Note: the PDK is modified. The flow below ran on ASAP7 with modified .lib files, in which the cells' delays, pin capacitances and power were randomly rescaled. The results are therefore not those of the original ASAP7. The other PDK files (.lef, .gds, wire RC) are unchanged.

$ cat config.mk
export PLATFORM = asap7
export DESIGN_NAME = fetch_queue
export DESIGN_NICKNAME = d
export VERILOG_FILES = /design/src/rtl/fetch_queue_pkg.sv /design/src/rtl/fetch_queue_ram.sv /design/src/rtl/fetch_queue.sv
export SDC_FILE = /design/constraint.sdc
export NUM_CORES = 1
export LEC_CHECK = 0
export BC_NLDM_LIB_FILES = /design/modified/asap7sc7p5t_AO_RVT_FF_nldm_211120.lib /design/modified/asap7sc7p5t_INVBUF_RVT_FF_nldm_220122.lib /design/modified/asap7sc7p5t_OA_RVT_FF_nldm_211120.lib /design/modified/asap7sc7p5t_SIMPLE_RVT_FF_nldm_211120.lib /design/modified/asap7sc7p5t_SEQ_RVT_FF_nldm_220123.lib
export BUFFER_PORTS_ARGS = -buffer_cell BUFx2_ASAP7_75t_R
export CAP_MARGIN = 25
export CORE_AREA = 2 2 26.9 27.1
export CORNER = BC
export DETAILED_ROUTE_END_ITERATION = 8
export DIE_AREA = 0 0 28.9 29.1
export GPL_TIMING_DRIVEN = 0
export PLACE_DENSITY = 0.58
export SLEW_MARGIN = 20
export SYNTH_ARGS = -nofsm -noshare
export SYNTH_HDL_FRONTEND = slang
export SYNTH_SLANG_ARGS = --single-unit
$ cat constraint.sdc
# times in ps, capacitances in fF
create_clock -name clk_i -period 293 [get_ports clk_i]
set_clock_uncertainty 10 [all_clocks]
set_input_delay 58.6 -clock clk_i [delete_from_list [all_inputs] [get_ports clk_i]]
set_output_delay 58.6 -clock clk_i [all_outputs]
set_load 3 [all_outputs]
$ cat src/rtl/fetch_queue_pkg.sv
// Shared widths and entry type for the fetch queue between IF and decode.
// Latency: n/a (types and constants only).
// Backpressure: n/a.
package fetch_queue_pkg;

    localparam int ADDR_LEN          = 32;
    localparam int INSN_LEN          = 32;
    localparam int FETCH_QUEUE_DEPTH = 4;

    // One queue slot: the fetched instruction together with its PC.
    typedef struct packed {
        logic [ADDR_LEN-1:0] pc;
        logic [INSN_LEN-1:0] inst;
    } fq_entry_t;

endpackage

$ cat src/rtl/fetch_queue_ram.sv
// Storage array for fetch_queue: DEPTH x {pc, inst}, no reset on contents.
// Latency: write lands at the clock edge; read is combinational from raddr_i.
// Backpressure: none; the parent decides when writes are allowed.
//
// Ports: clk_i, we_i/waddr_i/wdata_i (sync write), raddr_i/rdata_o (async read).
module fetch_queue_ram
    import fetch_queue_pkg::*;
#(
    parameter int DEPTH = FETCH_QUEUE_DEPTH,
    parameter int PTR_W = $clog2(DEPTH)
) (
    input  logic             clk_i,
    input  logic             we_i,
    input  logic [PTR_W-1:0] waddr_i,
    input  fq_entry_t        wdata_i,
    input  logic [PTR_W-1:0] raddr_i,
    output fq_entry_t        rdata_o
);

    fq_entry_t mem [DEPTH];

    always_ff @(posedge clk_i) begin
        if (we_i) begin
            mem[waddr_i] <= wdata_i;
        end
    end

    assign rdata_o = mem[raddr_i];

endmodule

$ cat src/rtl/fetch_queue.sv
// In-order decoupling FIFO from instruction fetch to decode, with single-cycle flush.
// Latency: 1 cycle push-to-pop; 0 cycles when empty if FETCH_QUEUE_BYPASS_EN is defined.
// Backpressure: push_ready_o = !full (never depends on pop_ready_i); decode stalls via pop_ready_i.
//
// Ports: clk_i, reset_i (async, active-high), flush_i; push_valid_i/push_ready_o/push_pc_i/push_inst_i
// from IF; pop_valid_o/pop_ready_i/pop_pc_o/pop_inst_o to decode; count_o occupancy 0..DEPTH.
// Optional feature macro: FETCH_QUEUE_BYPASS_EN (empty-queue pass-through).
module fetch_queue
    import fetch_queue_pkg::*;
#(
    parameter int DEPTH = FETCH_QUEUE_DEPTH,
    parameter int PTR_W = $clog2(DEPTH)
) (
    input  logic                clk_i,
    input  logic                reset_i,
    input  logic                flush_i,
    input  logic                push_valid_i,
    output logic                push_ready_o,
    input  logic [ADDR_LEN-1:0] push_pc_i,
    input  logic [INSN_LEN-1:0] push_inst_i,
    output logic                pop_valid_o,
    input  logic                pop_ready_i,
    output logic [ADDR_LEN-1:0] pop_pc_o,
    output logic [INSN_LEN-1:0] pop_inst_o,
    output logic [PTR_W:0]      count_o
);

    localparam int               CNT_W    = PTR_W + 1;
    localparam logic [CNT_W-1:0] CNT_FULL = CNT_W'(DEPTH);
    localparam logic [CNT_W-1:0] CNT_ONE  = CNT_W'(1);
    localparam logic [PTR_W-1:0] PTR_ONE  = PTR_W'(1);

    logic [PTR_W-1:0] rd_ptr;
    logic [PTR_W-1:0] wr_ptr;
    logic [CNT_W-1:0] count;
    logic             full;
    logic             empty;
    logic             push_fire;
    logic             pop_fire;
    fq_entry_t        wr_entry;
    fq_entry_t        rd_entry;

    assign full     = (count == CNT_FULL);
    assign empty    = (count == '0);
    assign wr_entry = '{pc: push_pc_i, inst: push_inst_i};

    // Pointers wrap naturally because DEPTH is a power of two; count tells full from empty.
    fetch_queue_ram #(
        .DEPTH (DEPTH),
        .PTR_W (PTR_W)
    ) u_ram (
        .clk_i   (clk_i),
        .we_i    (push_fire && !flush_i),
        .waddr_i (wr_ptr),
        .wdata_i (wr_entry),
        .raddr_i (rd_ptr),
        .rdata_o (rd_entry)
    );

    // No pass-through when full: a same-cycle pop does not reopen the push side.
    assign push_ready_o = !full;
    assign count_o      = count;

`ifdef FETCH_QUEUE_BYPASS_EN
    logic bypass_vld;

    // An empty queue forwards the offered instruction straight to decode, except during flush.
    assign bypass_vld  = empty && push_valid_i && !flush_i;
    assign pop_valid_o = !empty || bypass_vld;
    // Only stored entries advance rd_ptr; a consumed bypass is never written.
    assign pop_fire    = !empty && pop_ready_i;
    assign push_fire   = push_valid_i && push_ready_o && !(bypass_vld && pop_ready_i);

    always_comb begin
        pop_pc_o   = '0;
        pop_inst_o = '0;
        if (!empty) begin
            pop_pc_o   = rd_entry.pc;
            pop_inst_o = rd_entry.inst;
        end else if (bypass_vld) begin
            pop_pc_o   = push_pc_i;
            pop_inst_o = push_inst_i;
        end
    end
`else
    assign pop_valid_o = !empty;
    assign pop_fire    = pop_valid_o && pop_ready_i;
    assign push_fire   = push_valid_i && push_ready_o;

    // Stale storage is masked so decode sees zeros while the queue is empty.
    always_comb begin
        pop_pc_o   = '0;
        pop_inst_o = '0;
        if (!empty) begin
            pop_pc_o   = rd_entry.pc;
            pop_inst_o = rd_entry.inst;
        end
    end
`endif

    always_ff @(posedge clk_i or posedge reset_i) begin
        if (reset_i) begin
            rd_ptr <= '0;
            wr_ptr <= '0;
            count  <= '0;
        end else if (flush_i) begin
            // Flush wins over any handshake in the same cycle.
            rd_ptr <= '0;
            wr_ptr <= '0;
            count  <= '0;
        end else begin
            if (push_fire) begin
                wr_ptr <= wr_ptr + PTR_ONE;
            end
            if (pop_fire) begin
                rd_ptr <= rd_ptr + PTR_ONE;
            end
            case ({push_fire, pop_fire})
                2'b10:   count <= count + CNT_ONE;
                2'b01:   count <= count - CNT_ONE;
                default: count <= count;
            endcase
        end
    end

endmodule

$ cat asap7_excerpts/config.mk
# From asap7/config.mk (excerpt)
# A value set with ?= is a default, which the design's own settings replace.
export DONT_USE_CELLS          = *x1p*_ASAP7* *xp*_ASAP7*
export DONT_USE_CELLS          += SDF* ICG*
export PLACE_DENSITY ?= 0.60
export MIN_ROUTING_LAYER       ?= M2
export MIN_CLK_ROUTING_LAYER   ?= M4
export MAX_ROUTING_LAYER       ?= M7
$ cat asap7_excerpts/tech.lef
# From asap7/lef/asap7_tech_1x_201209.lef (excerpt)
LAYER M2
  TYPE ROUTING ;
  DIRECTION HORIZONTAL ;
  WIDTH 0.018 ;
  PITCH 0.045 0.036 ;
END M2
LAYER M3
  TYPE ROUTING ;
  DIRECTION VERTICAL ;
  PITCH 0.036 ;
  WIDTH 0.018 ;
END M3
LAYER M4
  TYPE ROUTING ;
  DIRECTION HORIZONTAL ;
  PITCH 0.048 ;
  WIDTH 0.024 ;
END M4
LAYER M5
  TYPE ROUTING ;
  DIRECTION VERTICAL ;
  PITCH 0.048 ;
  WIDTH 0.024 ;
END M5
LAYER M6
  TYPE ROUTING ;
  DIRECTION HORIZONTAL ;
  PITCH 0.064 ;
  WIDTH 0.032 ;
END M6
LAYER M7
  TYPE ROUTING ;
  DIRECTION VERTICAL ;
  PITCH 0.064 ;
  WIDTH 0.032 ;
  TYPE ROUTING ;
  DIRECTION VERTICAL ;
END M7
# From asap7/lef/asap7sc7p5t_28_R_1x_220121a.lef (excerpt)
SITE asap7sc7p5t
  CLASS CORE ;
  SIZE 0.054 BY 0.270 ;
END asap7sc7p5t
$ cat asap7_excerpts/setRC.tcl
# From asap7/setRC.tcl (excerpt)
# Resistance in kohm and capacitance in fF, per um of wire. Final timing uses extracted values instead.
set_layer_rc -layer M2 -resistance 4.62311E-02 -capacitance 1.84542E-01
set_layer_rc -layer M3 -resistance 3.63251E-02 -capacitance 1.53955E-01
set_layer_rc -layer M4 -resistance 2.03083E-02 -capacitance 1.89434E-01
set_layer_rc -layer M5 -resistance 1.93005E-02 -capacitance 1.71593E-01
set_layer_rc -layer M6 -resistance 1.18619E-02 -capacitance 1.76146E-01
set_layer_rc -layer M7 -resistance 1.25311E-02 -capacitance 1.47030E-01
set_wire_rc -signal -resistance 3.23151E-02 -capacitance 1.73323E-01
set_wire_rc -clock -resistance 5.13971E-02 -capacitance 1.44549E-01
$ cat asap7_excerpts/modified/cells.lib
/* modified .lib (not the original values) */
/* Excerpt of the modified library that the flow read. It holds, for a selection of cell families,
   the type with the most total area after synthesis of run 1. It also covers part of the worst
   setup path after synthesis of run 1. Delay tables are given for some arcs of that path, cut to
   the rows and columns near its slews and loads. Of an arc's conditions, only those that set its
   delay on the path are kept. Further tables are examples, with their first few index points only.
   All files have the units and conditions of the first. Other cells, attributes and tables are
   omitted. */
/* /design/modified/asap7sc7p5t_AO_RVT_FF_nldm_211120.lib (modified) */
library (asap7sc7p5t_AO_RVT_FF_nldm_211120) {
  delay_model : table_lookup;
  capacitive_load_unit (1,ff);
  leakage_power_unit : "1pW";
  time_unit : "1ps";
  voltage_unit : "1V";
  input_threshold_pct_fall : 50;
  input_threshold_pct_rise : 50;
  nom_voltage : 0.77;
  output_threshold_pct_fall : 50;
  output_threshold_pct_rise : 50;
  slew_lower_threshold_pct_fall : 10;
  slew_lower_threshold_pct_rise : 10;
  slew_upper_threshold_pct_fall : 90;
  slew_upper_threshold_pct_rise : 90;
  lu_table_template (delay_template_7x7_x1) {
    variable_1 : input_net_transition;
    variable_2 : total_output_net_capacitance;
  }
  power_lut_template (power_template_7x7_x1) {
    variable_1 : input_transition_time;
    variable_2 : total_output_net_capacitance;
  }
  cell (AO21x1_ASAP7_75t_R) {
    area : 0.08748;
    leakage_power () {
      value : 183.714;
    }
    pin (Y) {
      direction : output;
      function : "(A1 * A2) + (B)";
      timing () {
        related_pin : "A1";
        timing_sense : positive_unate;
        timing_type : combinational;
        cell_rise (delay_template_7x7_x1) {
          index_1 ("5, 10, 20");
          index_2 ("0.72, 1.44, 2.88");
          values ( \
            "15.751, 18.6568, 23.8614", \
            "16.8726, 19.783, 24.9807", \
            "18.7295, 21.6932, 26.9462" \
          );
        }
      }
      internal_power () {
        related_pin : "B";
        when : "(!A1 * !A2)";
        rise_power (power_template_7x7_x1) {
          index_1 ("5, 10");
          index_2 ("0.72, 1.44");
          values ( \
            "0.122072, 0.127815", \
            "0.11621, 0.120936" \
          );
        }
      }
    }
    pin (A1) {
      direction : input;
      capacitance : 0.489806;
    }
    pin (A2) {
      direction : input;
      capacitance : 0.500997;
    }
    pin (B) {
      direction : input;
      capacitance : 0.501226;
    }
  }
}
/* /design/modified/asap7sc7p5t_INVBUF_RVT_FF_nldm_220122.lib (modified) */
library (asap7sc7p5t_INVBUF_RVT_FF_nldm_211120) {
  lu_table_template (delay_template_7x7_x1) {
    variable_1 : input_net_transition;
    variable_2 : total_output_net_capacitance;
  }
  cell (BUFx2_ASAP7_75t_R) {
    area : 0.0729;
    leakage_power () {
      value : 136.556;
    }
    pin (Y) {
      direction : output;
      function : "A";
      timing () {
        related_pin : "A";
        timing_sense : positive_unate;
        timing_type : combinational;
        cell_rise (delay_template_7x7_x1) {
          index_1 ("10, 20, 40");
          index_2 ("1.44, 2.88, 5.76, 11.52");
          values ( \
            "14.5188, 16.8487, 20.9934, 28.8295", \
            "17.2788, 19.5942, 23.7283, 31.5634", \
            "21.0259, 23.4158, 27.5636, 35.4734" \
          );
        }
      }
    }
    pin (A) {
      direction : input;
      capacitance : 0.450093;
    }
  }
  cell (INVx1_ASAP7_75t_R) {
    area : 0.04374;
    leakage_power () {
      value : 75.9957;
    }
    pin (Y) {
      direction : output;
      function : "!A";
      timing () {
        related_pin : "A";
        timing_sense : negative_unate;
        timing_type : combinational;
        cell_rise (delay_template_7x7_x1) {
          index_1 ("5, 10, 20");
          index_2 ("1.44, 2.88");
          values ( \
            "7.38976, 11.3761", \
            "9.12331, 13.0917", \
            "12.0168, 16.7173" \
          );
        }
      }
    }
    pin (A) {
      direction : input;
      capacitance : 0.676879;
    }
  }
}
/* /design/modified/asap7sc7p5t_OA_RVT_FF_nldm_211120.lib (modified) */
library (asap7sc7p5t_OA_RVT_FF_nldm_211120) {
  lu_table_template (delay_template_7x7_x1) {
    variable_1 : input_net_transition;
    variable_2 : total_output_net_capacitance;
  }
  power_lut_template (power_template_7x7_x1) {
    variable_1 : input_transition_time;
    variable_2 : total_output_net_capacitance;
  }
  cell (OA211x2_ASAP7_75t_R) {
    area : 0.11664;
    pin (Y) {
      direction : output;
      function : "(A1 * B * C) + (A2 * B * C)";
      timing () {
        related_pin : "B";
        timing_sense : positive_unate;
        timing_type : combinational;
        when : "(A1 * A2 * C)";
        cell_fall (delay_template_7x7_x1) {
          index_1 ("10, 20, 40");
          index_2 ("1.44, 2.88");
          values ( \
            "44.5334, 49.2494", \
            "49.6628, 54.3855", \
            "61.0774, 65.7471" \
          );
        }
      }
    }
    pin (A1) {
      direction : input;
      capacitance : 0.470814;
    }
    pin (A2) {
      direction : input;
      capacitance : 0.496265;
    }
    pin (B) {
      direction : input;
      capacitance : 0.380205;
    }
    pin (C) {
      direction : input;
      capacitance : 0.389117;
    }
  }
  cell (OA21x2_ASAP7_75t_R) {
    area : 0.10206;
    leakage_power () {
      value : 211.923;
    }
    pin (Y) {
      direction : output;
      function : "(A1 * B) + (A2 * B)";
      timing () {
        related_pin : "A1";
        timing_sense : positive_unate;
        timing_type : combinational;
        cell_fall (delay_template_7x7_x1) {
          index_1 ("5, 10, 20");
          index_2 ("2.88, 5.76");
          values ( \
            "31.938, 38.6917", \
            "33.6792, 40.4368", \
            "37.2731, 43.9814" \
          );
        }
      }
      internal_power () {
        related_pin : "B";
        when : "(!A1 * A2)";
        rise_power (power_template_7x7_x1) {
          index_1 ("5, 10");
          index_2 ("1.44, 2.88");
          values ( \
            "0.240999, 0.252152", \
            "0.23445, 0.244863" \
          );
        }
      }
    }
    pin (A1) {
      direction : input;
      capacitance : 0.537971;
    }
    pin (A2) {
      direction : input;
      capacitance : 0.564186;
    }
    pin (B) {
      direction : input;
      capacitance : 0.553599;
    }
  }
}
/* /design/modified/asap7sc7p5t_SIMPLE_RVT_FF_nldm_211120.lib (modified) */
library (asap7sc7p5t_SIMPLE_RVT_FF_nldm_250407) {
  lu_table_template (delay_template_7x7) {
    variable_1 : input_net_transition;
    variable_2 : total_output_net_capacitance;
  }
  cell (AND2x2_ASAP7_75t_R) {
    area : 0.08748;
    cell_leakage_power : 180.037;
    leakage_power () {
      value : 180.037;
    }
    pin (Y) {
      direction : output;
      function : "(A * B)";
      timing () {
        related_pin : "A";
        timing_sense : positive_unate;
        timing_type : combinational;
        cell_rise (delay_template_7x7) {
          index_1 ("5, 10, 20");
          index_2 ("1.44, 2.88");
          values ( \
            "16.419, 19.2304", \
            "17.5149, 20.3236", \
            "19.4708, 22.2944" \
          );
        }
      }
    }
    pin (A) {
      direction : input;
      capacitance : 0.469387;
    }
    pin (B) {
      direction : input;
      capacitance : 0.478919;
    }
  }
  cell (NAND2x1_ASAP7_75t_R) {
    area : 0.08748;
    cell_leakage_power : 154.808;
    leakage_power () {
      value : 154.808;
    }
    pin (Y) {
      direction : output;
      function : "(!A) + (!B)";
      timing () {
        related_pin : "A";
        timing_sense : negative_unate;
        timing_type : combinational;
        cell_fall (delay_template_7x7) {
          index_1 ("10, 20, 40");
          index_2 ("0.72, 1.44");
          values ( \
            "7.24466, 9.0931", \
            "8.47079, 10.603", \
            "9.92807, 12.6443" \
          );
        }
      }
    }
    pin (A) {
      direction : input;
      capacitance : 1.14372;
    }
    pin (B) {
      direction : input;
      capacitance : 1.14538;
    }
  }
  cell (NOR2x2_ASAP7_75t_R) {
    area : 0.1458;
    cell_leakage_power : 118.355;
    leakage_power () {
      value : 118.355;
    }
    pin (Y) {
      direction : output;
      function : "(!A * !B)";
      timing () {
        related_pin : "A";
        timing_sense : negative_unate;
        timing_type : combinational;
        cell_rise (delay_template_7x7) {
          index_1 ("5, 10");
          index_2 ("1.44, 2.88, 5.76");
          values ( \
            "12.5666, 16.1145, 23.0421", \
            "14.778, 18.4493, 25.419" \
          );
        }
      }
    }
    pin (A) {
      direction : input;
      capacitance : 1.96073;
    }
    pin (B) {
      direction : input;
      capacitance : 2.07072;
    }
  }
  cell (OR3x1_ASAP7_75t_R) {
    area : 0.08748;
    cell_leakage_power : 158.719;
    leakage_power () {
      value : 158.719;
    }
    pin (Y) {
      direction : output;
      function : "(A) + (B) + (C)";
      timing () {
        related_pin : "A";
        timing_sense : positive_unate;
        timing_type : combinational;
        cell_rise (delay_template_7x7) {
          index_1 ("5, 10");
          index_2 ("0.72, 1.44");
          values ( \
            "14.7786, 17.8578", \
            "16.8605, 19.9436" \
          );
        }
      }
    }
    pin (A) {
      direction : input;
      capacitance : 0.627547;
    }
    pin (B) {
      direction : input;
      capacitance : 0.58866;
    }
    pin (C) {
      direction : input;
      capacitance : 0.620417;
    }
  }
  cell (TIEHIx1_ASAP7_75t_R) {
    area : 0.04374;
    cell_leakage_power : 1.74699;
    leakage_power () {
      value : 1.74699;
    }
    pin (H) {
      direction : output;
      function : "1";
    }
  }
  cell (XNOR2x2_ASAP7_75t_R) {
    area : 0.16038;
    cell_leakage_power : 424.504;
    leakage_power () {
      value : 424.504;
    }
    pin (Y) {
      direction : output;
      function : "(A * B) + (!A * !B)";
      timing () {
        related_pin : "A";
        timing_sense : non_unate;
        timing_type : combinational;
        cell_rise (delay_template_7x7) {
          index_1 ("5, 10");
          index_2 ("1.44, 2.88");
          values ( \
            "24.675, 27.3732", \
            "26.0499, 28.7546" \
          );
        }
      }
    }
    pin (A) {
      direction : input;
      capacitance : 1.2554;
    }
    pin (B) {
      direction : input;
      capacitance : 1.17663;
    }
  }
}
/* /design/modified/asap7sc7p5t_SEQ_RVT_FF_nldm_220123.lib (modified) */
library (asap7sc7p5t_SEQ_RVT_FF_nldm_220123) {
  lu_table_template (delay_template_7x7) {
    variable_1 : input_net_transition;
    variable_2 : total_output_net_capacitance;
  }
  power_lut_template (passive_power_template_7x1) {
    variable_1 : input_transition_time;
  }
  cell (DFFASRHQNx1_ASAP7_75t_R) {
    area : 0.37908;
    pin (QN) {
      direction : output;
      function : "IQN";
      timing () {
        related_pin : "CLK";
        timing_sense : non_unate;
        timing_type : rising_edge;
        cell_fall (delay_template_7x7) {
          index_1 ("5, 10");
          index_2 ("0.72, 1.44");
          values ( \
            "60.6272, 67.1316", \
            "63.1706, 69.6833" \
          );
        }
      }
    }
    pin (CLK) {
      direction : input;
      capacitance : 0.588688;
    }
    pin (D) {
      direction : input;
      capacitance : 0.729412;
    }
    pin (RESETN) {
      direction : input;
      capacitance : 0.939404;
    }
    pin (SETN) {
      direction : input;
      capacitance : 1.36242;
    }
    ff (IQN,IQNN) {
      clear : "!SETN";
      clocked_on : "CLK";
      next_state : "!D";
      preset : "!RESETN";
    }
  }
  cell (DFFHQNx1_ASAP7_75t_R) {
    area : 0.2916;
    leakage_power () {
      value : 361.675;
    }
    pin (QN) {
      direction : output;
      function : "IQN";
    }
    pin (CLK) {
      direction : input;
      capacitance : 0.610752;
      internal_power () {
        when : "(!D * !QN)";
        fall_power (passive_power_template_7x1) {
          index_1 ("5, 10");
          values ( \
            "0.795632, 0.78921" \
          );
        }
      }
    }
    pin (D) {
      direction : input;
      capacitance : 0.726979;
    }
    ff (IQN,IQNN) {
      clocked_on : "CLK";
      next_state : "!D";
    }
  }
}
# results with the modified .lib
# --- Word-level counts from Yosys, hierarchy flattened ---
# Memory sizes are Yosys's and may differ from the RTL's.
# Index checks and enable logic that the tools add are counted.
word_totals:
  reg_bits: 7
  latch_bits: 0
  mem_bits_rw: 256
  romBits: 0
  inputBits: 69
  output_inout_bits: 69
  mem_count: 1
op_classes:
  add_sub_neg: 4
  n_mul: 0
  div_mod_pow: 0
  n_lt_le_gt_ge: 0
  eq_ne: 3
  n_shift: 0
  muxes: 10
  n_bitwise: 0
  n_reduce_logical: 10
memory_table:
  columns: ["name", "depth", "word_bits", "rd", "rd_ports_with_merged_regs", "wr", "line", "text"]
  rows:
  - ["u_ram.mem", 4, 64, 1, 0, 1, "fetch_queue_ram.sv:20", "fq_entry_t mem [DEPTH];"]
op_table:
  columns: ["operator", "n"]
  rows:
  - ["two-way mux 32 bit", 2]
  - ["two-way mux 2 bit", 4]
  - ["one-hot mux 3 bit (2 select lines)", 1]
  - ["adder 2 x 1 -> 2 bit (second input constant)", 2]
  - ["nonzero test 2 bit", 2]
  - ["adder 3 x 1 -> 3 bit (second input constant)", 1]
  - ["equality test 3 bit (second input constant)", 1]
  - ["logical AND 1 bit", 3]
  - ["zero test 1 bit", 3]
  - ["zero test 3 bit", 1]
  - ["two-way mux 3 bit", 1]
  - ["nonzero test 3 bit", 1]
  - ["subtractor 3 x 1 -> 3 bit (second input constant)", 1]
  - ["equality test 2 x 1 -> 1 bit (second input constant)", 1]
  - ["equality test 2 bit (second input constant)", 1]
  - ["two-way mux 1 bit", 2]

# --- Depth between registers and ports, before layout ---
# Gate-level depths: netlist of run 1.
logic_depth:
  word_depth: 6
  mapped_depth: 8
  depth_no_buf: 4

# --- Modules after synthesis ---
# Synthesis of run 1 repeated with hierarchy kept, for this count alone.
hier_totals:
  hier_cells: 1546
  hier_area_um2: 189.307
modules_own_cells:
  columns: ["module", "n_inst", "cells_per_inst", "area_each_um2"]
  rows:
  - ["fetch_queue_ram", 1, 1422, 175.820]
  - ["fetch_queue", 1, 124, 13.486]

# --- Worst setup path after synthesis of run 1 ---
# No wires, ideal clock.
synth_path:
  kind: "register to output"
  from: "register rd_ptr[0]"
  to: "output pop_inst_o[19]"
  arrival_ps: 221.2
  setup_slack_ps: 3.2
  path_stages_with_launch: 8
  path_cell_list: "DFFASRHQNx1 > BUFx2 > INVx1 > BUFx2 > BUFx2 > NAND2x1 > OA211x2 > OA21x2"
synth_via:
  elab_chain_len: 2
synth_lines:
  columns: ["item", "line", "text"]
  rows:
  - ["start, declared", "fetch_queue.sv:33", "logic [PTR_W-1:0] rd_ptr;"]
  - ["start signal, assigned", "fetch_queue.sv:116", "rd_ptr <= rd_ptr + PTR_ONE;"]
  - ["memory read (4 x 64 bit)", null, null]
  - ["two-way mux 32 bit", "fetch_queue.sv:94", "if (!empty) begin"]
  - ["end, declared", "fetch_queue.sv:24", "output logic [INSN_LEN-1:0] pop_inst_o,"]
# Every way passes these cells.

# --- Worst setup path in the final report of run 1 ---
layout_path:
  from: "register rd_ptr[0]"
  to: "output pop_pc_o[6]"
layout_via:
  elab_chain_len: 2
layout_lines:
  columns: ["item", "line", "text"]
  rows:
  - ["memory read (4 x 64 bit)", null, null]
  - ["two-way mux 32 bit", "fetch_queue.sv:94", null]
  - ["end, declared", "fetch_queue.sv:23", "output logic [ADDR_LEN-1:0] pop_pc_o,"]
# Every way passes these cells.

# --- The excerpt's cells in the synthesized netlist of run 1 ---
synth_cells_by_type:
  columns: ["cell_type", "n", "total_area_um2"]
  rows:
  - ["DFFHQNx1", 256, 74.650]
  - ["OA21x2", 196, 20.004]
  - ["OA211x2", 131, 15.280]
  - ["AO21x1", 137, 11.985]
  - ["NAND2x1", 132, 11.547]
  - ["NOR2x2", 51, 7.436]
  - ["BUFx2", 98, 7.144]
  - ["INVx1", 138, 6.036]
  - ["OR3x1", 68, 5.949]
  - ["DFFASRHQNx1", 7, 2.654]
  - ["XNOR2x2", 3, 0.481]
  - ["AND2x2", 4, 0.350]
  - ["TIEHIx1", 1, 0.044]
  - ["types not in the excerpt (13)", 181, 20.572]
  - ["total", 1403, 184.131]

# --- Worst setup path after synthesis of run 1, arc by arc ---
# No wires, ideal clock.
synth_launch:
  kind: "register to output"
  launch_clock_arrival_ps: 0.0
synth_arcs:
  columns: ["cell_type", "arc", "edges", "input_transition_ps", "load_cap_fF", "cell_delay_ps"]
  rows:
  - ["DFFASRHQNx1", "CLK to QN", "rise to fall", 0.0, 0.45, 55.6]
  - ["BUFx2", "A to Y", "fall to fall", 20.9, 1.58, 18.8]
  - ["INVx1", "A to Y", "fall to rise", 7.8, 1.80, 9.4]
  - ["BUFx2", "A to Y", "rise to rise", 13.4, 4.50, 20.1]
  - ["BUFx2", "A to Y", "rise to rise", 16.6, 11.44, 30.5]
  - ["NAND2x1", "A to Y", "rise to fall", 37.0, 0.37, 8.4]
  - ["OA211x2", "B to Y", "fall to fall", 12.2, 0.54, 42.7]
  - ["OA21x2", "A1 to Y", "fall to fall", 14.7, 3.00, 35.7]
synth_path_end:
  arrival_ps: 221.2
  t_required_ps: 224.4
  setup_slack_ps: 3.2

# results with the modified .lib
==> results of run 1 <==
-- metal layers --
layer,vias to the layer above,track usage [%],wire length (µm)
M2,7730,16.97,2143
M7,-,0,0
M4,101,1.945,427
M1,5241,-,-
M6,0,0,0
M3,637,13.45,2322
M5,0,1.319,144
-- area by class of cell --
class | count | area, µm² | share of cell area, %
buffer | 131 | 15.00 | 6.864
tap | 184 | 5.365 | 2.455
inverter | 138 | 6.124 | 2.802
sequential | 263 | 77.30 | 35.37
multi-input combinational | 870 | 89.27 | 40.84
tie | 7 | 0.3062 | 0.1401
timing repair buffer | 224 | 17.98 | 8.225
clock buffer | 21 | 6.299 | 2.882
clock inverter | 14 | 0.9185 | 0.4203
-- registers in the layout, indices dropped and copies added (netlist names) --
register / cells
rd_ptr: 2
wr_ptr: 2
u_ram.mem: 256
count_o: 3
-- logic make-up after synthesis --
group,after synthesis
AO/OA/AOI/OAI,588
XOR/XNOR,3
buffers and inverters,269
flip-flops,263
other,1
AND/OR/NAND/NOR,279
-- synth_stat cells, drive strengths merged (3+ instances only) --
cell type,n
DFFHQN,256
XNOR2,3
NAND2,133
NOR2,65
AND2,4
INV,138
AND3,4
BUF,131
AOI21,66
OA211,131
OR3,68
DFFASRHQN,7
AO21,193
OA21,196
-- cells in the final DEF, fill, tap and decap left out, types with 14 or more instances in the layout --
cell type  Yosys  routed
DFFHQNx1     256     256
BUFx2         98     222
OA21x2       196     196
INVx1        138     140
AO21x1       137     137
OA211x2      131     131
NAND2x1      132     131
BUFx3         17      81
OR3x1         68      68
AOI21x1       66      66
AO21x2        56      56
NOR2x2        51      51
BUFx6f        10      25
BUFx12f        6      20
BUFx16f        0      18
NOR2x1        14      14
-- metrics by stage --
stage / hold slack, ps / setup slack, ps
after global placement: 48.36 / -36.17
after CTS: 4.711 / -75.90
after floorplan: 32.56 / 3.184
final: 6.882 / -74.25
after global routing: 3.189 / -84.90
after detailed placement: 47.89 / -36.71
-- worst max-delay path by stage --
stage | endpoint | slack [ps]
finish | pop_pc_o[6] | -74
global route | pop_pc_o[6] | -85
CTS | pop_inst_o[27] | -76
detailed placement | pop_pc_o[6] | -37
global placement | pop_pc_o[6] | -36
floorplan | pop_inst_o[19] | 3
-- power by group --
group | leakage, nW | switching [mW] | internal [mW]
clock network | 11.3 | 0.564 | 0.686
logic | 173 | 0.636 | 1.07
registers | 92.9 | 0.270 | 2.36
total | 277 | 1.47 | 4.11
-- timing repair --
item                                    CTS  global route
hold buffers                             70             0
pin swaps                                12            15
setup buffers                             8             8
endpoints found under the setup margin  109           157
gates resized for setup                 136            28
gates cloned                              4             0
hold endpoints to repair                138             0
-- worst max-delay path, delay by kind of cell (launching register included) --
kind	cells	cell delay, ps
simple gates	1	6
buf+inv	5	77
compound gates	2	78
flops	1	63
==> results.md, run 1 <==
- Worst EP required: 224 ps
- Area of the mapped netlist: 184.1 µm²
- Cell count after placement: 1728
- Vias: 13710
- TNS Setup: -4521 ps
- Slowest cell on the critical path: DFFASRHQNx1
- Max IR drop VDD: 5.986 mV
- Ys flop type: DFFHQNx1
- Fin. max-slew vios: 0
- Synth cell types: 26
- Detailed-route wire length per cell: 2.720 µm
- Initial core utilization: 29.84%
- Sink Count: 263
- I/O pin total: 138
- Htree depth: 1
- Sequential area share after synthesis: 41.98%
- Die height: 29.10 µm
- Critical path origin: rd_ptr[0]$_DFFE_PP0P_
- Largest family of logic cells by synthesized area: compound AO/OA/AOI/OAI gates
- Setup Viol. Count Final: 64
- Vias per cell: 7.402
- Area share of the largest cell type after synthesis: 40.54%
- Congestion Overflow GR: 0
- Compound-Gate Fraction of Synth Area: 33.10%
- Clock root cell: BUFx8
- Routability Congestion: 0.5485
- Max cap viols: 0
- Critical Path End Type: primary output
- Drt total wl: 5038 µm
- CTS tree: done
- Critical path fanouts, max: 6
- Flop2flop setup slack: 12 ps
- Crit-path cells: BUFx3, INVx5, BUFx12f, BUFx12f, NAND2x2, OA211x2, OA21x2, BUFx3
- Row Count: 92
- FMAX: 2.723 GHz
- Post-synthesis simple-gate area fraction: 15.02%
- Global-route wire length before repair: 7327 µm
- XOR/XNOR share of the synthesized area: 0.2613%
- Period Utilization, post-route: 125.3%
- CORE AREA: 617.0 µm²
- Placed cell areas: 199.6 µm²
- Critical path class: flop to primary output
- Final ANT Viol Nets: 0
- ANT cells: 0
- HPWL Detailed: 3490 µm
- CP Launch Type: flop
- Power density cells: 25550 nW/µm²
- Fillers: 2902
- CTS clk-pin slew, worst paths: 13 ps
- Die ar.: 841.0 µm²
- Detailed Route Iter0 Violations: 248
- Nets: 1724
- Largest net degree at the start of global routing: 19
- Fin. Hold Viols: 0
- Status: finished with violations
- Global Route Usage Sum: 6.918%
- Clock buffer count from CTS: 20
- Area contributors post-synth: DFFHQNx1, OA21x2, OA211x2, AO21x1, NAND2x1
- Layout area overhead: 18.70%
- Bufs on Longest Clock Path: 3
- Synth Instances: 1403
- End of the worst register-to-register path: u_ram.mem[2][36]$_DFFE_PP_
- Initial DRT Pass Iterations: 4
- Post-synth top area cell: DFFHQNx1
- Failing checks: negative setup slack
- Util after Layout: 35.42%
- RSZ-0062 raised after global routing: true
- Vias in the first global route: 12280
- Post-route insts no fill: 1852
- CP max stage delay: 63 ps
- Setup ws final: -74.25 ps
- Clock period minus worst slack: 367.2 ps
- Synthesized area per cell: 0.1312 µm²
- Rel. slew slack: 81.81%
- WP data arrival: 299 ps
- Post-route cell area: 218.6 µm²
- Synth Register Bits: 263
- Remaining DRCs: 0
- Worst reg2reg path depth: 9
- RR Startpoint: count_o[0]$_DFFE_PP0P_
- FFs w/ async S/R, synth: 2.662%
- Number of port buffers: 135
- Die Wd: 28.90 µm
- Clock Latency Late Sink: 66 ps
- Adder-cell share of the synthesized area: 0%
- HP Class: primary input to async pin
- P_leak: 276.7 nW
- Share of cells above drive strength 1: 50.00%
- Tot Pwr: 5.584 mW
- Ys Warns: 1
- Slew @ Worst Pin: 58.20 ps
(Power assumes the default switching activity.)
==> run 2, diff against run 1 <==
ABC_AREA = 1   (was not set)
CORE_AREA = 2 2 27.6 27.8   (was 2 2 26.9 27.1)
DIE_AREA = 0 0 29.6 29.8   (was 0 0 28.9 29.1)
RECOVER_POWER = 25   (was not set)
# results with the modified .lib
==> results.md, run 2 <==
- Largest reg by FF count: u_ram.mem (unchanged)
- Clock period minus worst slack: 344.7 ps (was 367.2 ps)
- Routability Congestion: 0.5567 (was 0.5485)
- End of the worst register-to-register path: u_ram.mem[2][48]$_DFFE_PP_ (was u_ram.mem[2][36]$_DFFE_PP_)
- Max cap viols: 0 (unchanged)
- Max IR drop VDD: 6.017 mV (was 5.986 mV)
- Period Utilization, post-route: 117.7% (was 125.3%)
- Area contributors post-synth: DFFHQNx1, NAND2x1, AO21x1, AOI21x1, NAND2x2 (was DFFHQNx1, OA21x2, OA211x2, AO21x1, NAND2x1)
- CP Launch Type: flop (unchanged)
- Hold path endpoint: count_o[0]$_DFFE_PP0P_
- Clock root cell: BUFx8 (unchanged)
- Die Wd: 29.60 µm (was 28.90 µm)
- RR Startpoint: count_o[1]$_DFFE_PP0P_ (was count_o[0]$_DFFE_PP0P_)
- Hold Slack: 5.643 ps (was 6.882 ps)
- P_leak: 297.3 nW (was 276.7 nW)
- Initial core utilization: 30.06% (was 29.84%)
- Ys flop type: DFFHQNx1 (unchanged)
- Die height: 29.80 µm (was 29.10 µm)
- Critical path class: flop to primary output (unchanged)
- Global Route Usage Sum: 6.656% (was 6.918%)
- HP Class: primary input to flop (was primary input to async pin)
- RSZ-0062 raised after global routing: true (unchanged)
- Die ar.: 882.1 µm² (was 841.0 µm²)
- Share of cells above drive strength 1: 27.89% (was 50.00%)
- Area of the mapped netlist: 194.9 µm² (was 184.1 µm²)
- Vias: 13660 (was 13710)
- Synth Register Bits: 263 (unchanged)
- Fin. Hold Viols: 0 (unchanged)
- Tot Pwr: 6.349 mW (was 5.584 mW)
- FF+latch area: 77.30 µm² (unchanged)
- Detailed-route wire length per cell: 2.449 µm (was 2.720 µm)
- Most frequent cells in the layout: NAND2x1, AO21x1, DFFHQNx1, BUFx2, INVx1 (was DFFHQNx1, BUFx2, OA21x2, INVx1, AO21x1)
- Synth Instances: 1534 (was 1403)
- Failing checks: negative setup slack (unchanged)
- CTS clk-pin slew, worst paths: 13 ps (about the same)
- Drt total wl: 4943 µm (was 5038 µm)
- FMAX: 2.901 GHz (was 2.723 GHz)
- Ys Warns: 1 (unchanged)
- HPWL Detailed: 3542 µm (was 3490 µm)
- Largest register FFs: 256 (unchanged)
- Rel. slew slack: 73.76% (was 81.81%)
- Row Count: 94 (was 92)
- Fin. max-slew vios: 0 (unchanged)
- Commonest cells post-synth: NAND2x1, AO21x1, DFFHQNx1 (was DFFHQNx1, OA21x2, INVx1)
- Flop2flop setup slack: -16 ps (was 12 ps)
- Remaining DRCs: 0 (unchanged)
- Synth cell types: 27 (was 26)
- Critical path fanouts, max: 10 (was 6)
- Hold_sp: flush_i
- CTS tree: done (unchanged)
- FFs w/ async S/R, synth: 2.662% (unchanged)
- Initial DRT Pass Iterations: 5 (was 4)
- WP data arrival: 276 ps (was 299 ps)
- Vias per cell: 6.767 (was 7.402)
- Area share of the largest cell type after synthesis: 38.31% (was 40.54%)
- ANT cells: 0 (unchanged)
- Htree depth: 1 (unchanged)
- Layout area overhead: 15.79% (was 18.70%)
- Power density cells: 28140 nW/µm² (was 25550 nW/µm²)
- Multi-input gate area: 99.03 µm² (was 89.27 µm²)
- Worst reg2reg path depth: 9 (unchanged)
- Top-count cell post-synth: NAND2x1 (was DFFHQNx1)
- I/O pin total: 138 (unchanged)
- Largest net degree at the start of global routing: 20 (was 19)
- Nets: 1840 (was 1724)
- Congestion Overflow GR: 0 (unchanged)
- Bufs on Longest Clock Path: 3 (unchanged)
- Clock buffer count from CTS: 19 (was 20)
- Fillers: 3201 (was 2902)
- Sink Count: 263 (unchanged)
- Detailed Route Iter0 Violations: 185 (was 248)
- Setup Viol. Count Final: 135 (was 64)
- Post-synth top area cell: DFFHQNx1 (unchanged)
- Setup ws final: -51.74 ps (was -74.25 ps)
- Sequential area share after synthesis: 39.67% (was 41.98%)
- Most common cell after layout, fill and taps aside: NAND2x1 (was DFFHQNx1)
- Final ANT Viol Nets: 0 (unchanged)
- CORE AREA: 648.3 µm² (was 617.0 µm²)
- Number of port buffers: 137 (was 135)
- Dpl ws: -20.73 ps (was -36.71 ps)
- Worst EP required: 224 ps (about the same)
- Critical Path End Type: primary output (unchanged)
- Vias in the first global route: 13040 (was 12280)
- Clock Latency Late Sink: 64 ps (was 66 ps)
- Synthesized area per cell: 0.1270 µm² (was 0.1312 µm²)
- Global-route wire length before repair: 7457 µm (was 7327 µm)
- Slew @ Worst Pin: 83.95 ps (was 58.20 ps)
- WHS Path Cells: 4
- Status: finished with violations (unchanged)
-- run 2: power breakdown --
| part | internal (mW) | switching (mW) |
|---|---|---|
| combinational | 1.25 | 1.39 |
| clock | 0.623 | 0.563 |
| sequential | 2.34 | 0.182 |
| total | 4.21 | 2.13 |
-- run 2: metal layers --
layer,global-route usage (%),up-vias,wire [µm]
M7,0,-,0
M6,0,0,0
M5,1.746,0,188
M4,1.505,130,320
M3,13.37,552,2328
M2,15.73,7565,2105
M1,-,5408,-
-- run 2: cell type report --
cell class | count | share of cell area [%]
buffer | 119 | 5.809
tap | 236 | 3.050
inverter | 145 | 2.869
tie | 7 | 0.1357
sequential | 263 | 34.26
clock buffer | 19 | 2.507
multi-input combinational | 1006 | 43.89
clock inverter | 13 | 0.4329
timing repair buffer | 210 | 7.050
-- run 2: kinds of logic (layout without fill, tap and decap cells) --
logic type / count (synthesis) / in the layout / synth area share [%]
AOI/OAI and AO/OA: 522 / 522 / 26.90
and+or+nand+nor: 483 / 483 / 23.99
buffers and inverters: 264 / 506 / 9.345
DFF: 263 / 263 / 39.67
other: 1 / 7 / 0.02245
xor gates and xnor gates: 1 / 1 / 0.08230
-- run 2: critical path, stage by stage, from the launching register on --
cell and delay [ps]:
DFFASRHQNx1 70, INVx1 13, BUFx3 23, BUFx3 23, AO21x1 23, AO21x1 22, AOI21x1 13, BUFx2 20
-- run 2: worst max-delay path by stage --
stage                                start             end  slack, ps  cells after the start
global placement    count_o[0]$_DFFE_PP0P_     pop_pc_o[2]        -20                      6
detailed placement  count_o[0]$_DFFE_PP0P_     pop_pc_o[2]        -21                      6
CTS                  rd_ptr[1]$_DFFE_PP0P_    pop_pc_o[24]        -56                      7
floorplan           count_o[0]$_DFFE_PP0P_  pop_inst_o[10]         23                      5
global route         rd_ptr[1]$_DFFE_PP0P_    pop_pc_o[16]        -64                      7
finish               rd_ptr[1]$_DFFE_PP0P_    pop_pc_o[16]        -52                      7
-- run 2: what timing repair did --
action                                  4_1_cts  5_1_grt
pin swaps                                     0       10
endpoints found under the setup margin       64       64
setup buffers                                 5        0
cloned                                        1        0
gates resized for setup                      89       28
hold endpoints to repair                    136        0
hold buffers                                 67        0
-- run 2: through the flow --
step / instance area (µm²) / util [%] / TNS [ps] / instances
after global routing: 225.6 / 34.81 / -6377 / 2018
final: 225.6 / 34.81 / -3690 / 2018
after CTS: 225.9 / 34.85 / -3296 / 2018
after floorplan: 195.1 / - / 0 / 1540
after detailed placement: 212.0 / 32.70 / -903.7 / 1913
after global placement: 212.0 / 32.70 / -857.9 / 1913
==> run 3, diff against run 2 <==
CORE_AREA = 2 2 20.2 20.4   (was 2 2 27.6 27.8)
DIE_AREA = 0 0 22.2 22.4   (was 0 0 29.6 29.8)
PLACE_DENSITY = 0.91   (was 0.58)
RECOVER_POWER = 50   (was 25)
# results with the modified .lib
==> results.md, run 3 (synthesis results as in run 2) <==
- Clock period minus worst slack: 348.3 ps (was 344.7 ps)
- Max IR drop VDD: 7.435 mV (was 6.017 mV)
- Routability Congestion: 0.5631 (was 0.5567)
- Hold Slack: 3.152 ps (was 5.643 ps)
- Critical path class: flop to primary output (unchanged)
- Largest reg by FF count: u_ram.mem (unchanged)
- Clock Latency Late Sink: 70 ps (was 64 ps)
- Most common cell after layout, fill and taps aside: NAND2x1 (unchanged)
- Fin. Hold Viols: 0 (unchanged)
- Vias in the first global route: 13400 (was 13040)
- CP Launch Type: flop (unchanged)
- Global Route Usage Sum: 10.44% (was 6.656%)
- Post-route cell area: 224.7 µm² (was 225.6 µm²)
- Post-route insts no fill: 1955 (was 2018)
- Clock buffer count from CTS: 41 (was 19)
- Largest net degree at the start of global routing: 11 (was 20)
- Vias per cell: 7.271 (was 6.767)
- Sink Count: 263 (unchanged)
- Setup ws final: -55.30 ps (was -51.74 ps)
- Final ANT Viol Nets: 0 (unchanged)
- P_leak: 298.0 nW (was 297.3 nW)
- FMAX: 2.871 GHz (was 2.901 GHz)
- I/O pin total: 138 (unchanged)
- Fillers: 1554 (was 3201)
- Status: finished with violations (unchanged)
- Initial core utilization: 59.37% (was 30.06%)
- Failing checks: negative setup slack (unchanged)
- Number of port buffers: 137 (unchanged)
- Largest register FFs: 256 (unchanged)
- Initial DRT Pass Iterations: 4 (was 5)
- CP max stage delay: 69 ps (was 70 ps)
- Rel. slew slack: 77.35% (was 73.76%)
- Power density cells: 28520 nW/µm² (was 28140 nW/µm²)
- Setup Viol. Count Final: 154 (was 135)
- Row Count: 67 (was 94)
- Slowest cell on the critical path: DFFASRHQNx1 (unchanged)
- HP Class: primary input to async pin (was primary input to flop)
- Bufs on Longest Clock Path: 3 (unchanged)
- Critical path fanouts, max: 10 (unchanged)
- RSZ-0062 raised after global routing: true (unchanged)
- Detailed-route wire length per cell: 2.235 µm (was 2.449 µm)
- Die Wd: 22.20 µm (was 29.60 µm)
- ANT cells: 0 (unchanged)
- Worst EP required: 224 ps (about the same)
- Fin. max-slew vios: 0 (unchanged)
- Die ar.: 497.3 µm² (was 882.1 µm²)
- Placed cell areas: 209.0 µm² (was 212.0 µm²)
- Max cap viols: 0 (unchanged)
- CTS tree: done (unchanged)
- Clock root cell: BUFx4 (was BUFx8)
- Drt total wl: 4370 µm (was 4943 µm)
- Htree depth: 2 (was 1)
- Critical Path End Type: primary output (unchanged)
- Remaining DRCs: 0 (unchanged)
- Tot Pwr: 6.409 mW (was 6.349 mW)
- Period Utilization, post-route: 118.9% (was 117.7%)
- Vias: 14210 (was 13660)
- CTS clk-pin slew, worst paths: 11 ps (was 13 ps)
- WP data arrival: 280 ps (was 276 ps)
- Crit-path cells: INVx1, BUFx3, BUFx3, AO21x1, AO21x1, AOI21x1, BUFx2 (unchanged)
- Util after Layout: 68.46% (was 34.81%)
- Detailed Route Iter0 Violations: 245 (was 185)
- Nets: 1865 (was 1840)
- HPWL Detailed: 3078 µm (was 3542 µm)
- Global-route wire length before repair: 6832 µm (was 7457 µm)
- Share of cells above drive strength 1: 28.45% (was 27.89%)
- CORE AREA: 328.2 µm² (was 648.3 µm²)
- Cell count after placement: 1811 (was 1913)
- Most frequent cells in the layout: NAND2x1, AO21x1, DFFHQNx1, BUFx2, INVx1 (unchanged)
- Slew @ Worst Pin: 72.47 ps (was 83.95 ps)
- Layout area overhead: 15.31% (was 15.79%)
- Congestion Overflow GR: 0 (unchanged)
- Die height: 22.40 µm (was 29.80 µm)
-- run 3: final timing paths --
path / start / endpoint / slack, ps / depth (start not counted)
max in group asynchronous: reset_i / rd_ptr[0]$_DFFE_PP0P_ / 250 / 5
min reg2reg: u_ram.mem[1][22]$_DFFE_PP_ / u_ram.mem[1][22]$_DFFE_PP_ / 46 / 1
max: rd_ptr[1]$_DFFE_PP0P_ / pop_pc_o[21] / -55 / 7
min in group clk_i: push_pc_i[4] / u_ram.mem[2][36]$_DFFE_PP_ / 4 / 4
max reg2reg: count_o[1]$_DFFE_PP0P_ / u_ram.mem[2][60]$_DFFE_PP_ / -13 / 9
min: reset_i / count_o[2]$_DFFE_PP0P_ / 3 / 5
-- run 3: power breakdown --
part | internal, mW | leakage (nW) | switching [mW] | total [mW]
clock network | 0.713 | 10.8 | 0.544 | 1.26
registers | 2.34 | 97.1 | 0.189 | 2.53
logic | 1.25 | 190 | 1.37 | 2.62
total | 4.30 | 298 | 2.10 | 6.41
-- run 3: final cells by class --
| cell class | count | area [µm²] | share of cell area, % |
|---|---|---|---|
| Multi-Input combinational cell | 1006 | 99.03 | 44.07 |
| Sequential cell | 263 | 77.30 | 34.40 |
| Timing Repair inverter | 1 | 0.04374 | 0.01947 |
| Timing Repair Buffer | 212 | 15.88 | 7.066 |
| Tie cell | 7 | 0.3062 | 0.1363 |
| Clock inverter | 23 | 1.064 | 0.4737 |
| Tap cell | 134 | 3.907 | 1.739 |
| Buffer | 119 | 13.40 | 5.963 |
| Clock buffer | 45 | 7.305 | 3.251 |
| Inverter | 145 | 6.474 | 2.881 |
-- run 3: timing repair --
action	in CTS	in global routing
hold buffers	68	0
resized for setup	89	27
hold endpoints to repair	174	0
gates cloned	1	1
setup endpoints to repair	64	64
pin swaps	0	5
setup buffers	3	3
-- run 3: layer usage --
layer / part of all wire (%) / track usage, % / routed length, µm
M2: 36 / 23.94 / 1556
M3: 49 / 21.40 / 2135
M5: 3.5 / 2.564 / 155
M4: 12 / 2.694 / 522
M7: 0 / 0 / 0
M6: 0 / 0 / 0
-- run 3: critical path, delay by kind of cell (launching register included) --
kind,cells,cell delay (ps)
AO/OA/AOI/OAI,3,59
flip-flops,1,69
buffers and inverters,4,78
-- run 3: per-stage QoR --
| stage | TNS, ps | setup WS [ps] |
|---|---|---|
| after global routing | -5157 | -62.71 |
| final | -3622 | -55.30 |
| after detailed placement | -277.6 | -10.19 |
| after floorplan | 0 | 23.21 |
| after CTS | -3110 | -52.64 |
| after global placement | -88.31 | -5.431 |
